**config.mk**
```make
export PLATFORM = ihp-sg13g2
export DESIGN_NAME = traffic_conflict_monitor
export DESIGN_NICKNAME = d
export VERILOG_FILES = /design/src/rtl/traffic_conflict_monitor.sv
export SDC_FILE = /design/constraint.sdc
export NUM_CORES = 1
export LEC_CHECK = 0
export BUFFER_PORTS_ARGS = -buffer_cell sg13g2_buf_1
export CORE_MARGIN = 35
export CORE_UTILIZATION = 45
export DETAILED_ROUTE_END_ITERATION = 8
export MAX_ROUTING_LAYER = Metal4
export SETUP_SLACK_MARGIN = 0.5
export SLEW_MARGIN = 25
export SYNTH_ARGS = -nofsm -noshare
export SYNTH_HDL_FRONTEND = slang
export SYNTH_SLANG_ARGS = --single-unit
export TNS_END_PERCENT = 1
```
**constraint.sdc**
```tcl
create_clock -name clk -period 2 [get_ports clk]
set_clock_uncertainty 0.05 [all_clocks]
set_input_delay 0.2 -clock clk [delete_from_list [all_inputs] [get_ports clk]]
set_output_delay 0.2 -clock clk [all_outputs]
set_load 0.03 [all_outputs]
```
**src/rtl/traffic_conflict_monitor.sv**
```systemverilog
// Receive-side checker for the two-intersection lamp buses.
// Samples all eight heads each clock and checks them for illegal codes,
// conflicting right-of-way, short greens and starved approaches.
// The first fault found latches one record and raises flash_req.
// It also counts completed legal green phases for each intersection.
// Lamp encoding: bit2 red, bit1 yellow, bit0 green.
// Approach index order: f_n=0, f_s=1, f_e=2, f_w=3, s_n=4, s_s=5, s_e=6, s_w=7.
module traffic_conflict_monitor #(
  parameter int MIN_GREEN = 3,
  parameter int MAX_RED   = 40,
  parameter int STARTUP   = 2,
  parameter int CNT_W     = 8
) (
  input  logic             clk,
  input  logic             rst,
  input  logic [2:0]       f_n,
  input  logic [2:0]       f_s,
  input  logic [2:0]       f_e,
  input  logic [2:0]       f_w,
  input  logic [2:0]       s_n,
  input  logic [2:0]       s_s,
  input  logic [2:0]       s_e,
  input  logic [2:0]       s_w,
  output logic             fault,
  output logic             flash_req,
  output logic [2:0]       fault_code,
  output logic [2:0]       fault_src,
  output logic [CNT_W-1:0] phase_cnt_f,
  output logic [CNT_W-1:0] phase_cnt_s,
  output logic [1:0]       state_o
);

  localparam int G_W  = $clog2(MIN_GREEN + 1);
  localparam int R_W  = $clog2(MAX_RED + 1);
  localparam int SC_W = (STARTUP > 1) ? $clog2(STARTUP) : 1;
  localparam logic [G_W-1:0]  MIN_G   = G_W'(MIN_GREEN);
  localparam logic [R_W-1:0]  MAX_R   = R_W'(MAX_RED);
  localparam logic [SC_W-1:0] ST_LAST = SC_W'(STARTUP - 1);

  localparam logic [2:0] RED    = 3'b100;
  localparam logic [2:0] YELLOW = 3'b010;
  localparam logic [2:0] GREEN  = 3'b001;

  typedef enum logic [1:0] {
    ST_STARTUP = 2'd0,
    ST_MONITOR = 2'd1,
    ST_FAULT   = 2'd2
  } state_t;

  state_t          state;
  logic [SC_W-1:0] st_cnt;

  // Lamp codes are registered once, and the check runs on that registered copy.
  // samp_vld marks a sample that was taken while the block was already monitoring.
  // Because of this, codes shown during STARTUP can never raise a fault.
  logic [2:0]      lamp    [8];
  logic [2:0]      samp    [8];
  logic            samp_vld;
  logic [G_W-1:0]  g_dwell [8];
  logic [R_W-1:0]  r_dwell [8];
  logic [G_W-1:0]  g_next  [8];
  logic [R_W-1:0]  r_next  [8];

  logic [7:0]       ill_vec, conf_vec, min_vec, max_vec, ok_exit, nonred;
  logic [2:0]       seen;
  logic [CNT_W-1:0] add_f, add_s;
  logic             det;
  logic [2:0]       det_code, det_src;

  // Returns the lowest set index. Inside one fault class, the lowest source wins.
  function automatic logic [2:0] low_idx(input logic [7:0] v);
    logic [2:0] idx;
    idx = '0;
    for (int i = 7; i >= 0; i--) begin
      if (v[i]) idx = 3'(i);
    end
    return idx;
  endfunction

  // Per-approach classification, next dwell values and priority-encoded fault selection
  always_comb begin
    lamp[0] = f_n; lamp[1] = f_s; lamp[2] = f_e; lamp[3] = f_w;
    lamp[4] = s_n; lamp[5] = s_s; lamp[6] = s_e; lamp[7] = s_w;
    ill_vec  = '0;
    conf_vec = '0;
    min_vec  = '0;
    max_vec  = '0;
    ok_exit  = '0;
    nonred   = '0;
    seen     = '0;
    add_f    = '0;
    add_s    = '0;
    for (int i = 0; i < 8; i++) begin
      ill_vec[i] = !(samp[i] == RED || samp[i] == YELLOW || samp[i] == GREEN);
      nonred[i]  = (samp[i] != RED);
      // g_dwell is non-zero exactly when the previous sample was green.
      min_vec[i] = (samp[i] != GREEN) && (g_dwell[i] != '0) && (g_dwell[i] < MIN_G);
      ok_exit[i] = (samp[i] != GREEN) && (g_dwell[i] == MIN_G);
      max_vec[i] = (samp[i] == RED) && (r_dwell[i] == MAX_R);
      g_next[i]  = (samp[i] != GREEN) ? '0 :
                   (g_dwell[i] == MIN_G) ? g_dwell[i] : g_dwell[i] + 1'b1;
      r_next[i]  = (samp[i] != RED) ? '0 :
                   (r_dwell[i] == MAX_R) ? r_dwell[i] : r_dwell[i] + 1'b1;
    end
    // A conflict is reported against the second non-red approach of its intersection.
    for (int x = 0; x < 2; x++) begin
      seen = '0;
      for (int a = 0; a < 4; a++) begin
        if (nonred[4*x + a]) begin
          if (seen == 3'd1) conf_vec[4*x + a] = 1'b1;
          seen = seen + 3'd1;
        end
      end
    end
    for (int a = 0; a < 4; a++) begin
      add_f = add_f + CNT_W'(ok_exit[a]);
      add_s = add_s + CNT_W'(ok_exit[4 + a]);
    end
    det      = 1'b1;
    det_code = 3'd0;
    det_src  = 3'd0;
    if (|ill_vec) begin
      det_code = 3'd1; det_src = low_idx(ill_vec);
    end else if (|conf_vec) begin
      det_code = 3'd2; det_src = low_idx(conf_vec);
    end else if (|min_vec) begin
      det_code = 3'd3; det_src = low_idx(min_vec);
    end else if (|max_vec) begin
      det_code = 3'd4; det_src = low_idx(max_vec);
    end else begin
      det = 1'b0;
    end
  end

  // Mode FSM: fault record, dwell counters and phase counters. FAULT freezes all of them.
  always_ff @(posedge clk) begin
    if (rst) begin
      state       <= ST_STARTUP;
      st_cnt      <= '0;
      samp_vld    <= 1'b0;
      fault       <= 1'b0;
      fault_code  <= '0;
      fault_src   <= '0;
      phase_cnt_f <= '0;
      phase_cnt_s <= '0;
      for (int i = 0; i < 8; i++) begin
        samp[i]    <= RED;
        g_dwell[i] <= '0;
        r_dwell[i] <= '0;
      end
    end else begin
      samp_vld <= (state == ST_MONITOR);
      for (int i = 0; i < 8; i++) samp[i] <= lamp[i];
      case (state)
        ST_STARTUP: begin
          if (st_cnt == ST_LAST) state <= ST_MONITOR;
          else                   st_cnt <= st_cnt + 1'b1;
        end
        ST_MONITOR: begin
          if (samp_vld) begin
            if (det) begin
              state      <= ST_FAULT;
              fault      <= 1'b1;
              fault_code <= det_code;
              fault_src  <= det_src;
            end else begin
              phase_cnt_f <= phase_cnt_f + add_f;
              phase_cnt_s <= phase_cnt_s + add_s;
              for (int i = 0; i < 8; i++) begin
                g_dwell[i] <= g_next[i];
                r_dwell[i] <= r_next[i];
              end
            end
          end
        end
        default: ;
      endcase
    end
  end

  assign flash_req = fault;
  assign state_o   = state;

endmodule

```
# After elaboration in Yosys (flattened, before gate mapping)
# Memory sizes are Yosys's and may differ from the RTL's.
# Cells that the tools add are included.
# totals
out_inout_bits	26
regBits	27
ram_bits	88
input_bits	26
wordCells	341
mem_count	3
# mem_list
name	words	word_bits	read_ports	rd_clocked_by_memory_dff	write_ports	line	rtl
r_dwell	8	6	8	0	8	60	logic [R_W-1:0] r_dwell [8];
samp	8	3	8	0	8	57	logic [2:0] samp [8];
g_dwell	8	2	8	0	8	59	logic [G_W-1:0] g_dwell [8];
# classes
bitwise_logic	25
n_addsub	29
n_lt_le_gt_ge	8
n_eq_ne	66
reduce_logical	73
mux	129
# ops
cell	count
two-way mux 3 bit	50
two-way mux 6 bit	24
two-way mux 2 bit	27
adder 6 x 1 -> 6 bit (second input constant)	8
== test 6 bit (second input constant)	8
== test 3 x 1 -> 1 bit (second input constant)	14
logical AND 1 bit	32
two-way mux 1 bit	27
== test 3 x 2 -> 1 bit (second input constant)	8
== test 3 bit (second input constant)	8
!= test 3 x 1 -> 1 bit (second input constant)	8
!= test 3 bit (second input constant)	8
bitwise OR 1 bit	24
OR reduction 8 bit	3
nonzero test 2 bit	9
adder 2 x 1 -> 2 bit (second input constant)	8
adder 8 x 4 -> 8 bit	2
== test 2 bit (second input constant)	8
logical OR 1 bit	16
< comparator 2 bit (second input constant)	8
adder 3 x 1 -> 3 bit (second input constant)	4
adder 3 x 1 -> 4 bit	2
logical NOT 1 bit	8
adder 2 x 1 -> 3 bit	2
10 further kinds	14

# Depth between registers and ports, before layout
# Gate-level depths: netlist of the first run.
# An unclocked memory read counts as a cell.
# logic_depth
ltp_word	19
depth_mapped	14
depth_no_buf	8

# Least setup slack after synthesis of the first run
# No wires, ideal clock.
# synth_timing
path_kind	reg2reg
startpoint	memory samp[1][0] (netlist: samp[0][3])
endpoint	register phase_cnt_f[1]
setup_time_ns	0.122
required_ns	1.828
n_path_buf	4
t_arrival_ns	1.618
path_slack_ns	0.210
synth_period_minus_slack_ns	1.790
path_stages_with_launch	13
cell_sequence	dfrbpq_1 -> buf_8 -> o21ai_1 -> nand3_1 -> nor4_2 -> and3_1 -> buf_8 -> nand3_1 -> buf_4 -> or3_1 -> buf_4 -> nor3_1 -> mux2_1
# synth_lines
item	line	rtl
from (decl)	57	
to (signal assigned)	167	phase_cnt_f <= phase_cnt_f + add_f;
to (decl)	28	output logic [CNT_W-1:0] phase_cnt_f,

==> impl_metrics.toml, run 1 <==
[logic_synthesis]
synth_mux_area_share_pct = 0.427
yosys.area_share.xor_xnor_pct = 4.10
synth_cells = 882
yosysWarnings = 1
ys.flop_type = "dfrbpq_1"
synth_cell_type_count = 33
ys_ff_latch = 115
synth_compound_area_share_pct = 15.3
synth_comb_area_leader = "simple AND/OR/NAND/NOR gates"
synth_top_area_share_pct = 44.2
seq_area_frac_synth_pct = 44.2
synth-simple-area-share_pct = 29.8
avgSynthCellArea_um2 = 14.5
syn_area_um2 = 12800
yosys-top-cells-area = "dfrbpq_1, o21ai_1, nand2_1"
synth_top_cell_by_area = "dfrbpq_1"

[run_status]
status = "finished, violations left"
violations = "max-fanout violations"

[sta]
holdWs_ns = 0.0726
fin_crit_sh_pct = 94.7
slew_headroom_pct = 84.1
fmax_ghz = 0.528
slew_violations = 0
hold_viol = 0
worst_slew_pin_slew_ns = 0.399
setup_viol = 0
rsz0062_at_grt = "yes"
period_minus_slack_ns = 1.89
drv_fanout = 1

[route]
drc = 0
drt_first_pass_iters = 4
drtIter0Drc = 325
avgViaCountPerCell = 5.66
wl_metal3_um = 10800
routedWlPerCell_um = 21.7
postRouteAntennaNets = 0
wirelength_um = 25200
dr_total_vias = 6563
metal2_length_um = 13400
metal4_wirelength_um = 979

[floorplan]
placementRows = 43
die_area_um2 = 56800
taps = 0
ios = 52
die_w_um = 238
die_h_um = 238
initial_core_util_pct = 46.7
core_um2 = 27300

[clock_network]
clk_latency_ns = 0.38
path_clk_slew_ns = 0.02
clock_sinks = 115
cts_tree = "built"
clk_path_buf_depth = 3
cts_max_level = 5
cts_buffers = 49
clockRootBuffer = "buf_8"

[power]
power_leakage_nw = 783
power_frac_comb_pct = 4.5
vdd_ir_drop_max_v = 0.00850
internal-power_mw = 5.66
p_sw_share_pct = 17.2
power.net_switching_mw = 1.17
seq_power_share_pct = 46.5
p_clk_share_pct = 49.1
pwr_density_cell_nw_per_um2 = 422

[finish]
layout_common_cells = "buf_1, tiehi, dfrbpq_1, nand2_1, o21ai_1"
syn_to_final_growth_pct = 26.9
final_common_cell = "buf_1"
diodes = 0
final_nets = 1175
drive_gt1_share_pct = 8.02
fin_cells = 1160

[global_route]
grt_usage_pct = 8.10
grt-ovfl-total = 0
grt_max_degree = 17
grt_pass1_wl_um = 39800
antenna_found_initial = 0
grt_pass1_vias = 6478

[place]
hpwl_um = 18300
dp.cells = 1031
io_buffers = 51
place.gp.congestion = 0.608

[setup_path]
crit_required_ns = 2.20
crit_arrival_ns = 2.10
crit_path_start_kind = "flop"
endpoint_kind = "flop"
critical_path_class = "flop to flop"
crit_fanout = 7
cp_slowest_cell = "dfrbpq_2"
slowest_delay_ns = 0.21
worstPathCellList = "o21ai_1 > nand3_1 > nor4_2 > and3_2 > nand3_1 > buf_4 > buf_8 > buf_1 > buf_1 > nor4_1 > a21oi_1 > nor2_1"

[job]
max_cap_viol_count = 0

[hold_path]
hp-class = "input pin to flop"
==> registers in the layout (all words and copies together) (netlist names) <==
signal and flops:
g_dwell 16, fault 1, samp_vld 1, phase_cnt_f 8, fault_code 3, samp 24, fault_src 3, st_cnt 1
r_dwell 48, state_o 2, phase_cnt_s 8
==> metrics by stage <==
step                instance area [um2]  util, %  setup TNS [ns]  setup WS (ns)  total power [mW]
floorplan                         13600        -               0          0.289              3.39
global placement                  13800     50.5               0         0.0206              3.45
detailed placement                13800     50.5         -0.0260        -0.0260              3.45
CTS                               16200     59.1               0          0.229              6.86
global route                      16200     59.3               0         0.0163              7.02
finish                            16200     59.3               0          0.107              6.84
==> layer usage <==
layer | up-vias | GRT usage [%] | part of all wire, %
Metal4 | 0 | 0.134 | 3.9
Metal5 | - | - | 0
Metal3 | 152 | 9.24 | 43
Metal1 | 3529 | - | -
Metal2 | 2882 | 14.6 | 53
==> kinds of logic after synthesis <==
kind of cell              Yosys count
and+or+nand+nor                   423
AOI/OAI and AO/OA                 203
DFF                               115
buffers and inverters             101
xor gates and xnor gates           36
muxes                               3
other                               1
==> final timing paths <==
check	to	slack (ns)	cells after the start	startpoint
max	g_dwell[1][2]	0.11	12	samp[0][1]
min	fault_src[2]	0.07	2	rst
max reg2reg	g_dwell[1][2]	0.11	12	samp[0][1]
min reg2reg	r_dwell[0][21]	0.23	2	r_dwell[0][21]
==> cell type report <==
class                           instances  area, um2
Inverter                               27        147
Clock buffer                           49       1500
Clock inverter                         13       70.8
Timing Repair Buffer                  176       1620
Sequential cell                       115       5640
Fill cell                            1507      11100
Tie cell                              115        835
Multi-Input combinational cell        665       6380
==> power by group through the flow <==
stage	combinational (mW)	sequential, mW	clock [mW]
6_report	0.305	3.18	3.35
5_1_grt	0.338	3.18	3.51
4_1_cts	0.295	3.18	3.39
2_1_floorplan	0.202	3.18	0
3_3_place_gp	0.250	3.20	0
3_5_place_dp	0.251	3.20	0
==> critical path, delay by kind of cell, from the launching register on <==
kind | cells | cell delay, ns
DFF | 1 | 0.21
buffers and inverters | 4 | 0.40
AOI/OAI and AO/OA | 2 | 0.20
and+or+nand+nor | 6 | 0.92
==> cell usage after synthesis (11+ instances only) <==
master / instances
a21o_1: 16
a21oi_1: 74
a22oi_1: 11
and2_1: 23
buf_1: 46
buf_2: 20
dfrbpq_1: 115
inv_1: 27
nand2_1: 102
nand2b_1: 53
nand3_1: 34
nand4_1: 20
nor2_1: 53
nor2b_1: 38
nor3_1: 12
nor4_1: 23
o21ai_1: 97
or2_1: 27
or3_1: 13
xnor2_1: 18
xor2_1: 18
==> what timing repair did <==
action	4_1_cts	5_1_grt
endpoints found under the setup margin	87	89
cloned	0	0
hold endpoints to repair	24	0
pin swaps	22	8
hold buffers	24	0
gates resized for setup	19	5
setup buffers	40	3
Power figures use the tool's default switching activity.
==> run 2, diff against run 1 <==
--- a/config.mk
+++ b/config.mk
@@ -5,9 +5,11 @@
 export SDC_FILE = /design/constraint.sdc
 export NUM_CORES = 1
 export LEC_CHECK = 0
+export ABC_AREA = 1
 export BUFFER_PORTS_ARGS = -buffer_cell sg13g2_buf_1
 export CORE_MARGIN = 35
 export CORE_UTILIZATION = 45
+export CTS_CLUSTER_DIAMETER = 80
 export DETAILED_ROUTE_END_ITERATION = 8
 export MAX_ROUTING_LAYER = Metal4
 export SETUP_SLACK_MARGIN = 0.5
==> run 2 against run 1 <==
The run ends with max-fanout violations, negative setup slack unresolved; setup slack worse by 0.16 ns; clock-buffer cell count stayed put; area after synthesis fell by 12%; final cell count decreased by 5.8%; die area decreased by 8.5%; critical path type unchanged; via count shrank 15%.
==> impl_metrics.toml, run 2 <==
[run_status]
status = "finished, violations left"
violations = "max-fanout violations, negative setup slack"

[finish]
drive_gt1_share_pct = 13.2
fin_cells = 1093
finish.instance_area_um2 = 15200
fill_cells = 1299
final_nets = 1108
diodes = 0
syn_to_final_growth_pct = 34.8
regMostFlops = "r_dwell"
largest_reg_flops = 48
layout_common_cells = "nand2_1, buf_1, tiehi, dfrbpq_1, inv_1"
final_common_cell = "nand2_1"
largest_registers = "r_dwell x48, samp x24, g_dwell x16"

[setup_path]
crit_arrival_ns = 2.24
worstReg2RegStart = "samp[0][2]"
rrSetupSlack_ns = -0.05
reg2reg_depth = 22
crit_path_start_kind = "flop"
endpoint_kind = "flop"
crit_fanout = 3
crit_required_ns = 2.19
timing.rr.end = "fault_src[2]"
critical_path_class = "flop to flop"

[logic_synthesis]
yosysWarnings = 1
synth_comb_area_leader = "simple AND/OR/NAND/NOR gates"
synth_top_cell_by_area = "dfrbpq_1"
synth-simple-area-share_pct = 29.3
synth_cell_type_count = 31
yosys.area_share.xor_xnor_pct = 4.13
ys_ff_latch = 115
syn_area_um2 = 11200
seq_area_frac_synth_pct = 50.1
synth_cells = 771
synth_common_cells = "nand2_1, dfrbpq_1, inv_1"
synth_top_area_share_pct = 50.1
ys.flop_type = "dfrbpq_1"
synth.most_common_cell = "nand2_1"
yosys-top-cells-area = "dfrbpq_1, nand2_1, o21ai_1"
synth_compound_area_share_pct = 9.64
avgSynthCellArea_um2 = 14.6
synth_mux_area_share_pct = 0

[global_route]
grt_pass1_wl_um = 32700
metal4_usage_pct = 0
grt_max_degree = 17
grt_pass1_vias = 5464
grt_usage_pct = 7.46
use_metal2_pct = 12.4
grt.busiest_layer = "Metal2"
grt-ovfl-total = 0
antenna_found_initial = 0
use_metal3_pct = 9.46

[route]
drt_first_pass_iters = 4
wirelength_um = 21400
drc = 0
drtIter0Drc = 225
avgViaCountPerCell = 5.09
dr_total_vias = 5563
routedWlPerCell_um = 19.6
postRouteAntennaNets = 0

[sta]
drv_fanout = 1
period_minus_slack_ns = 2.05
rsz0062_at_grt = "yes"
slew_headroom_pct = 89.2
fmax_ghz = 0.487
holdWs_ns = 0.234
layout_setup_ws_ns = -0.0534
hold_viol = 0
fin_crit_sh_pct = 103
setup_viol = 1
slew_violations = 0
worst_slew_pin_slew_ns = 0.272

[floorplan]
placementRows = 41
initial_core_util_pct = 45.9
die_area_um2 = 52000
core_um2 = 24500
die_h_um = 228
taps = 0
ios = 52
die_w_um = 228

[power]
vdd_ir_drop_max_v = 0.0113
power_leakage_nw = 675
total_power_mw = 6.78
pwr_density_cell_nw_per_um2 = 447

[clock_network]
cts_tree = "built"
clock_sinks = 115
clk_path_buf_depth = 3
cts_buffers = 49
clk_latency_ns = 0.37
clockRootBuffer = "buf_8"
cts_max_level = 5
path_clk_slew_ns = 0.02

[place]
dp.cells = 962
placed_cell_area_um2 = 12700
place.gp.congestion = 0.649
hpwl_um = 15600
io_buffers = 51

[hold_path]
min_from = "r_dwell[1][9]"
hp-class = "flop to flop"
min_to = "r_dwell[1][9]"
min_path_cells = 2

[job]
max_cap_viol_count = 0
run 2: cell types whose count changed after synthesis, moves of 17 or more:
cell,previous run,this run
nand2_1,102,134
nand2b_1,53,27
buf_1,46,13
nor4_1,23,6
nand3_1,34,56
buf_2,20,3
or2_1,27,0
and2_1,23,6
a21oi_1,74,40
o21ai_1,97,73
inv_1,27,94
run 2: worst max-delay path, stage by stage, from the launching register on:
cell	delay, ns
dfrbpq_2	0.20
inv_4	0.03
nor3_2	0.14
nand2_2	0.08
nand2_2	0.04
nand2_2	0.06
nand2_2	0.05
nand3_1	0.14
buf_1	0.10
buf_1	0.06
buf_1	0.07
buf_1	0.06
buf_1	0.07
buf_1	0.07
buf_1	0.07
buf_1	0.07
buf_1	0.07
buf_1	0.07
buf_1	0.07
buf_1	0.08
a21o_1	0.11
a21o_1	0.12
a21oi_2	0.06
run 2: cell type report:
class / count / area, um2 / area share, %
clock buffer: 49 / 1500 / 9.93
multi-input combinational: 532 / 4950 / 32.7
sequential: 115 / 5640 / 37.2
inverter: 105 / 615 / 4.06
timing repair buffer: 164 / 1530 / 10.1
tie: 115 / 835 / 5.51
clock inverter: 13 / 70.8 / 0.467
run 2: per-layer routing:
layer	vias up	routed length, um
Metal1	3103	-
Metal2	2366	11000
Metal3	94	9770
Metal4	0	680
Metal5	-	0
run 2: repair_timing:
item | in CTS | in global routing
gates resized for setup | 3 | 48
hold buffers | 24 | 0
endpoints found under the hold margin | 24 | 0
cloned | 0 | 0
pin swaps | 4 | 30
setup buffers | 12 | 33
endpoints found under the setup margin | 88 | 88
run 2: cells by family (layout without fill, tap and decap cells):
| logic type | count (synthesis) | count (layout) |
|---|---|---|
| xor+xnor | 32 | 32 |
| compound gates | 118 | 118 |
| buf+inv | 123 | 331 |
| flops | 115 | 115 |
| other cells | 1 | 115 |
| simple gates | 382 | 382 |
run 2: through the flow:
stage / TNS, ns / setup WS, ns / util [%]
3_5_place_dp: -0.0449 / -0.0215 / 51.7
6_report: -0.0534 / -0.0534 / 61.9
2_1_floorplan: 0 / 0.266 / -
3_3_place_gp: 0 / 0.0483 / 51.7
5_1_grt: -4.72 / -0.196 / 61.9
4_1_cts: 0 / 0.0786 / 60.1
run 2: worst max path at each step:
stage / start / endpoint / slack (ns) / cells past startpoint
2_1_floorplan: samp[0][1] / phase_cnt_f[6] / 0.27 / 14
3_3_place_gp: samp[0][5] / r_dwell[1][5] / 0.05 / 15
3_5_place_dp: samp[0][5] / phase_cnt_s[6] / -0.02 / 16
4_1_cts: samp[0][11] / phase_cnt_s[6] / 0.08 / 14
5_1_grt: samp[0][2] / fault_src[2] / -0.20 / 22
6_report: samp[0][2] / fault_src[2] / -0.05 / 22
run 2: report_power, final:
part | total (mW) | internal, mW | switching, mW
Combinational | 0.304 | 0.133 | 0.171
Clock | 3.30 | 2.38 | 0.917
Sequential | 3.17 | 3.15 | 0.0179
Total | 6.78 | 5.67 | 1.11
==> run 3, diff against run 2 <==
--- a/config.mk
+++ b/config.mk
@@ -8,10 +8,11 @@
 export ABC_AREA = 1
 export BUFFER_PORTS_ARGS = -buffer_cell sg13g2_buf_1
 export CORE_MARGIN = 35
-export CORE_UTILIZATION = 45
+export CORE_UTILIZATION = 60
 export CTS_CLUSTER_DIAMETER = 80
 export DETAILED_ROUTE_END_ITERATION = 8
 export MAX_ROUTING_LAYER = Metal4
+export PLACE_DENSITY = 0.82
 export SETUP_SLACK_MARGIN = 0.5
 export SLEW_MARGIN = 25
 export SYNTH_ARGS = -nofsm -noshare
==> run 3 against run 2 <==
The flow still finishes with violations (max-fanout violations, negative setup slack); clock-buffer cell count unchanged; final area fell by 2.6%; largest cell class unchanged; largest power group is now registers; setup slack got worse by 0.23 ns.
==> impl_metrics.toml, run 3 (synthesis results as in run 2) <==
[sta]
hold_viol = 0
holdWs_ns = 0.0751
layout_setup_ws_ns = -0.279
finalSetupTns_ns = -6.66
rsz0062_at_grt = "yes"
slew_violations = 0
slew_headroom_pct = 89.2
period_minus_slack_ns = 2.28
fmax_ghz = 0.439
drv_fanout = 1
setup_viol = 76
worst_slew_pin_slew_ns = 0.271
fin_crit_sh_pct = 114

[global_route]
grt_pass1_wl_um = 38200
metal4_usage_pct = 0.154
grt-ovfl-total = 0
use_metal3_pct = 10.8
grt_usage_pct = 10.4
grt.busiest_layer = "Metal2"
use_metal2_pct = 20.2
grt_max_degree = 17
grt_pass1_vias = 5886
antenna_found_initial = 0

[finish]
finish.instance_area_um2 = 14800
fill_cells = 621
regMostFlops = "r_dwell"
largest_registers = "r_dwell x48, samp x24, g_dwell x16"
multi_input_area_um2 = 4980
final_common_cell = "buf_1"
ff_latch_area_um2 = 5640
fin_cells = 1121
syn_to_final_growth_pct = 31.3
largest_reg_flops = 48
diodes = 0
final_nets = 1136
drive_gt1_share_pct = 13.9
layout_common_cells = "buf_1, nand2_1, tiehi, dfrbpq_1, inv_1"

[setup_path]
critical_path_class = "flop to flop"
worstPathCellList = "inv_2 > nand3_1 > nand3_1 > nand2_2 > nand2b_2 > nor2_2 > nand3_1 > nor3_2 > buf_2 > nand3_1 > nor3_2 > buf_1 > nand3_1 > nand2_1 > nor2b_2"
cpMostUsedCell = "nand3_1"
cp_slowest_cell = "nor3_2"
cp_top_family = "simple AND/OR/NAND/NOR gates"
endpoint_kind = "flop"
crit_required_ns = 2.27
crit_path_start_kind = "flop"
crit_arrival_ns = 2.55
path_buf_inv = 3
slowest_delay_ns = 0.22
crit_fanout = 5

[floorplan]
core_um2 = 18100
die_area_um2 = 42800
taps = 0
ios = 52
initial_core_util_pct = 62.1
placementRows = 35
die_w_um = 207
die_h_um = 207

[clock_network]
clk_path_buf_depth = 3
path_clk_slew_ns = 0.04
clockRootBuffer = "buf_4"
cts_buffers = 49
cts_max_level = 5
cts_tree = "built"
clock_sinks = 115
clk_latency_ns = 0.44

[route]
avgViaCountPerCell = 5.99
drt_first_pass_iters = 5
routedWlPerCell_um = 25.6
postRouteAntennaNets = 0
drtIter0Drc = 733
drc = 0
dr_total_vias = 6719
wirelength_um = 28700

[power]
power.net_switching_mw = 0.993
power_leakage_nw = 326
p_clk_share_pct = 36.2
pwr_density_cell_nw_per_um2 = 370
internal-power_mw = 4.47
vdd_ir_drop_max_v = 0.00843
power_frac_comb_pct = 5.9
p_sw_share_pct = 18.2
seq_power_share_pct = 57.9

[place]
hpwl_um = 16400
place.gp.congestion = 0.681
dp.cells = 958
io_buffers = 51
dp_slack_ns = 0.0179
placed_cell_area_um2 = 12600

[run_status]
status = "finished, violations left"
violations = "max-fanout violations, negative setup slack"

[job]
max_cap_viol_count = 0

[hold_path]
hp-class = "input pin to flop"
==> run 3: cell count changes in the layout (fill, tap and decap cells not counted), sizes merged <==
cell	previous run	this run
buf	189	217
==> run 3: path summary, 6_finish.rpt <==
check                                    start              to  slack, ns  depth (start not counted)
worst max-delay path               samp[0][10]  phase_cnt_f[7]      -0.28                         15
worst min-delay path                       rst      samp[0][9]       0.08                          3
worst max register to register     samp[0][10]  phase_cnt_f[7]      -0.28                         15
worst min register to register  r_dwell[0][17]  r_dwell[0][17]       0.24                          2
==> run 3: area by class of cell <==
class	instances	area share [%]
sequential	115	38.2
inverter	105	4.13
clock inverter	13	0.479
timing repair buffer	192	12.0
multi-input combinational	532	33.7
tie	115	5.65
clock buffer	49	5.80
==> run 3: routing by layer <==
metal / wire length, um / part of all wire [%] / vias to the layer above
Metal5: 0 / 0 / -
Metal4: 3420 / 12 / 0
Metal3: 10900 / 38 / 548
Metal2: 14400 / 50 / 3027
Metal1: - / - / 3144
==> run 3: what timing repair did <==
action | CTS | global route
hold buffers | 24 | 0
endpoints found under the setup margin | 88 | 89
pin swaps | 14 | 26
hold endpoints to repair | 24 | 0
setup buffers | 48 | 29
resized for setup | 7 | 51
==> run 3: worst register-to-register path, delay by kind of cell, from the launching register on <==
| kind | cells | stage delay, ns |
|---|---|---|
| AND/OR/NAND/NOR | 12 | 1.59 |
| flip-flops | 1 | 0.20 |
| buffers and inverters | 3 | 0.31 |
==> run 3: per-stage QoR <==
stage                     power, mW  utilization, %
after floorplan                3.34               -
after global placement         3.40            69.7
after detailed placement       3.41            69.7
after CTS                      5.35            79.0
after global routing           5.61            81.6
final                          5.47            81.6
==> run 3: power by group through the flow <==
stage / clock network, mW / registers, mW / logic (mW)
floorplan: 0 / 3.19 / 0.149
detailed placement: 0 / 3.19 / 0.215
CTS: 1.93 / 3.16 / 0.264
global placement: 0 / 3.19 / 0.208
finish: 1.98 / 3.16 / 0.325
global route: 2.10 / 3.16 / 0.350
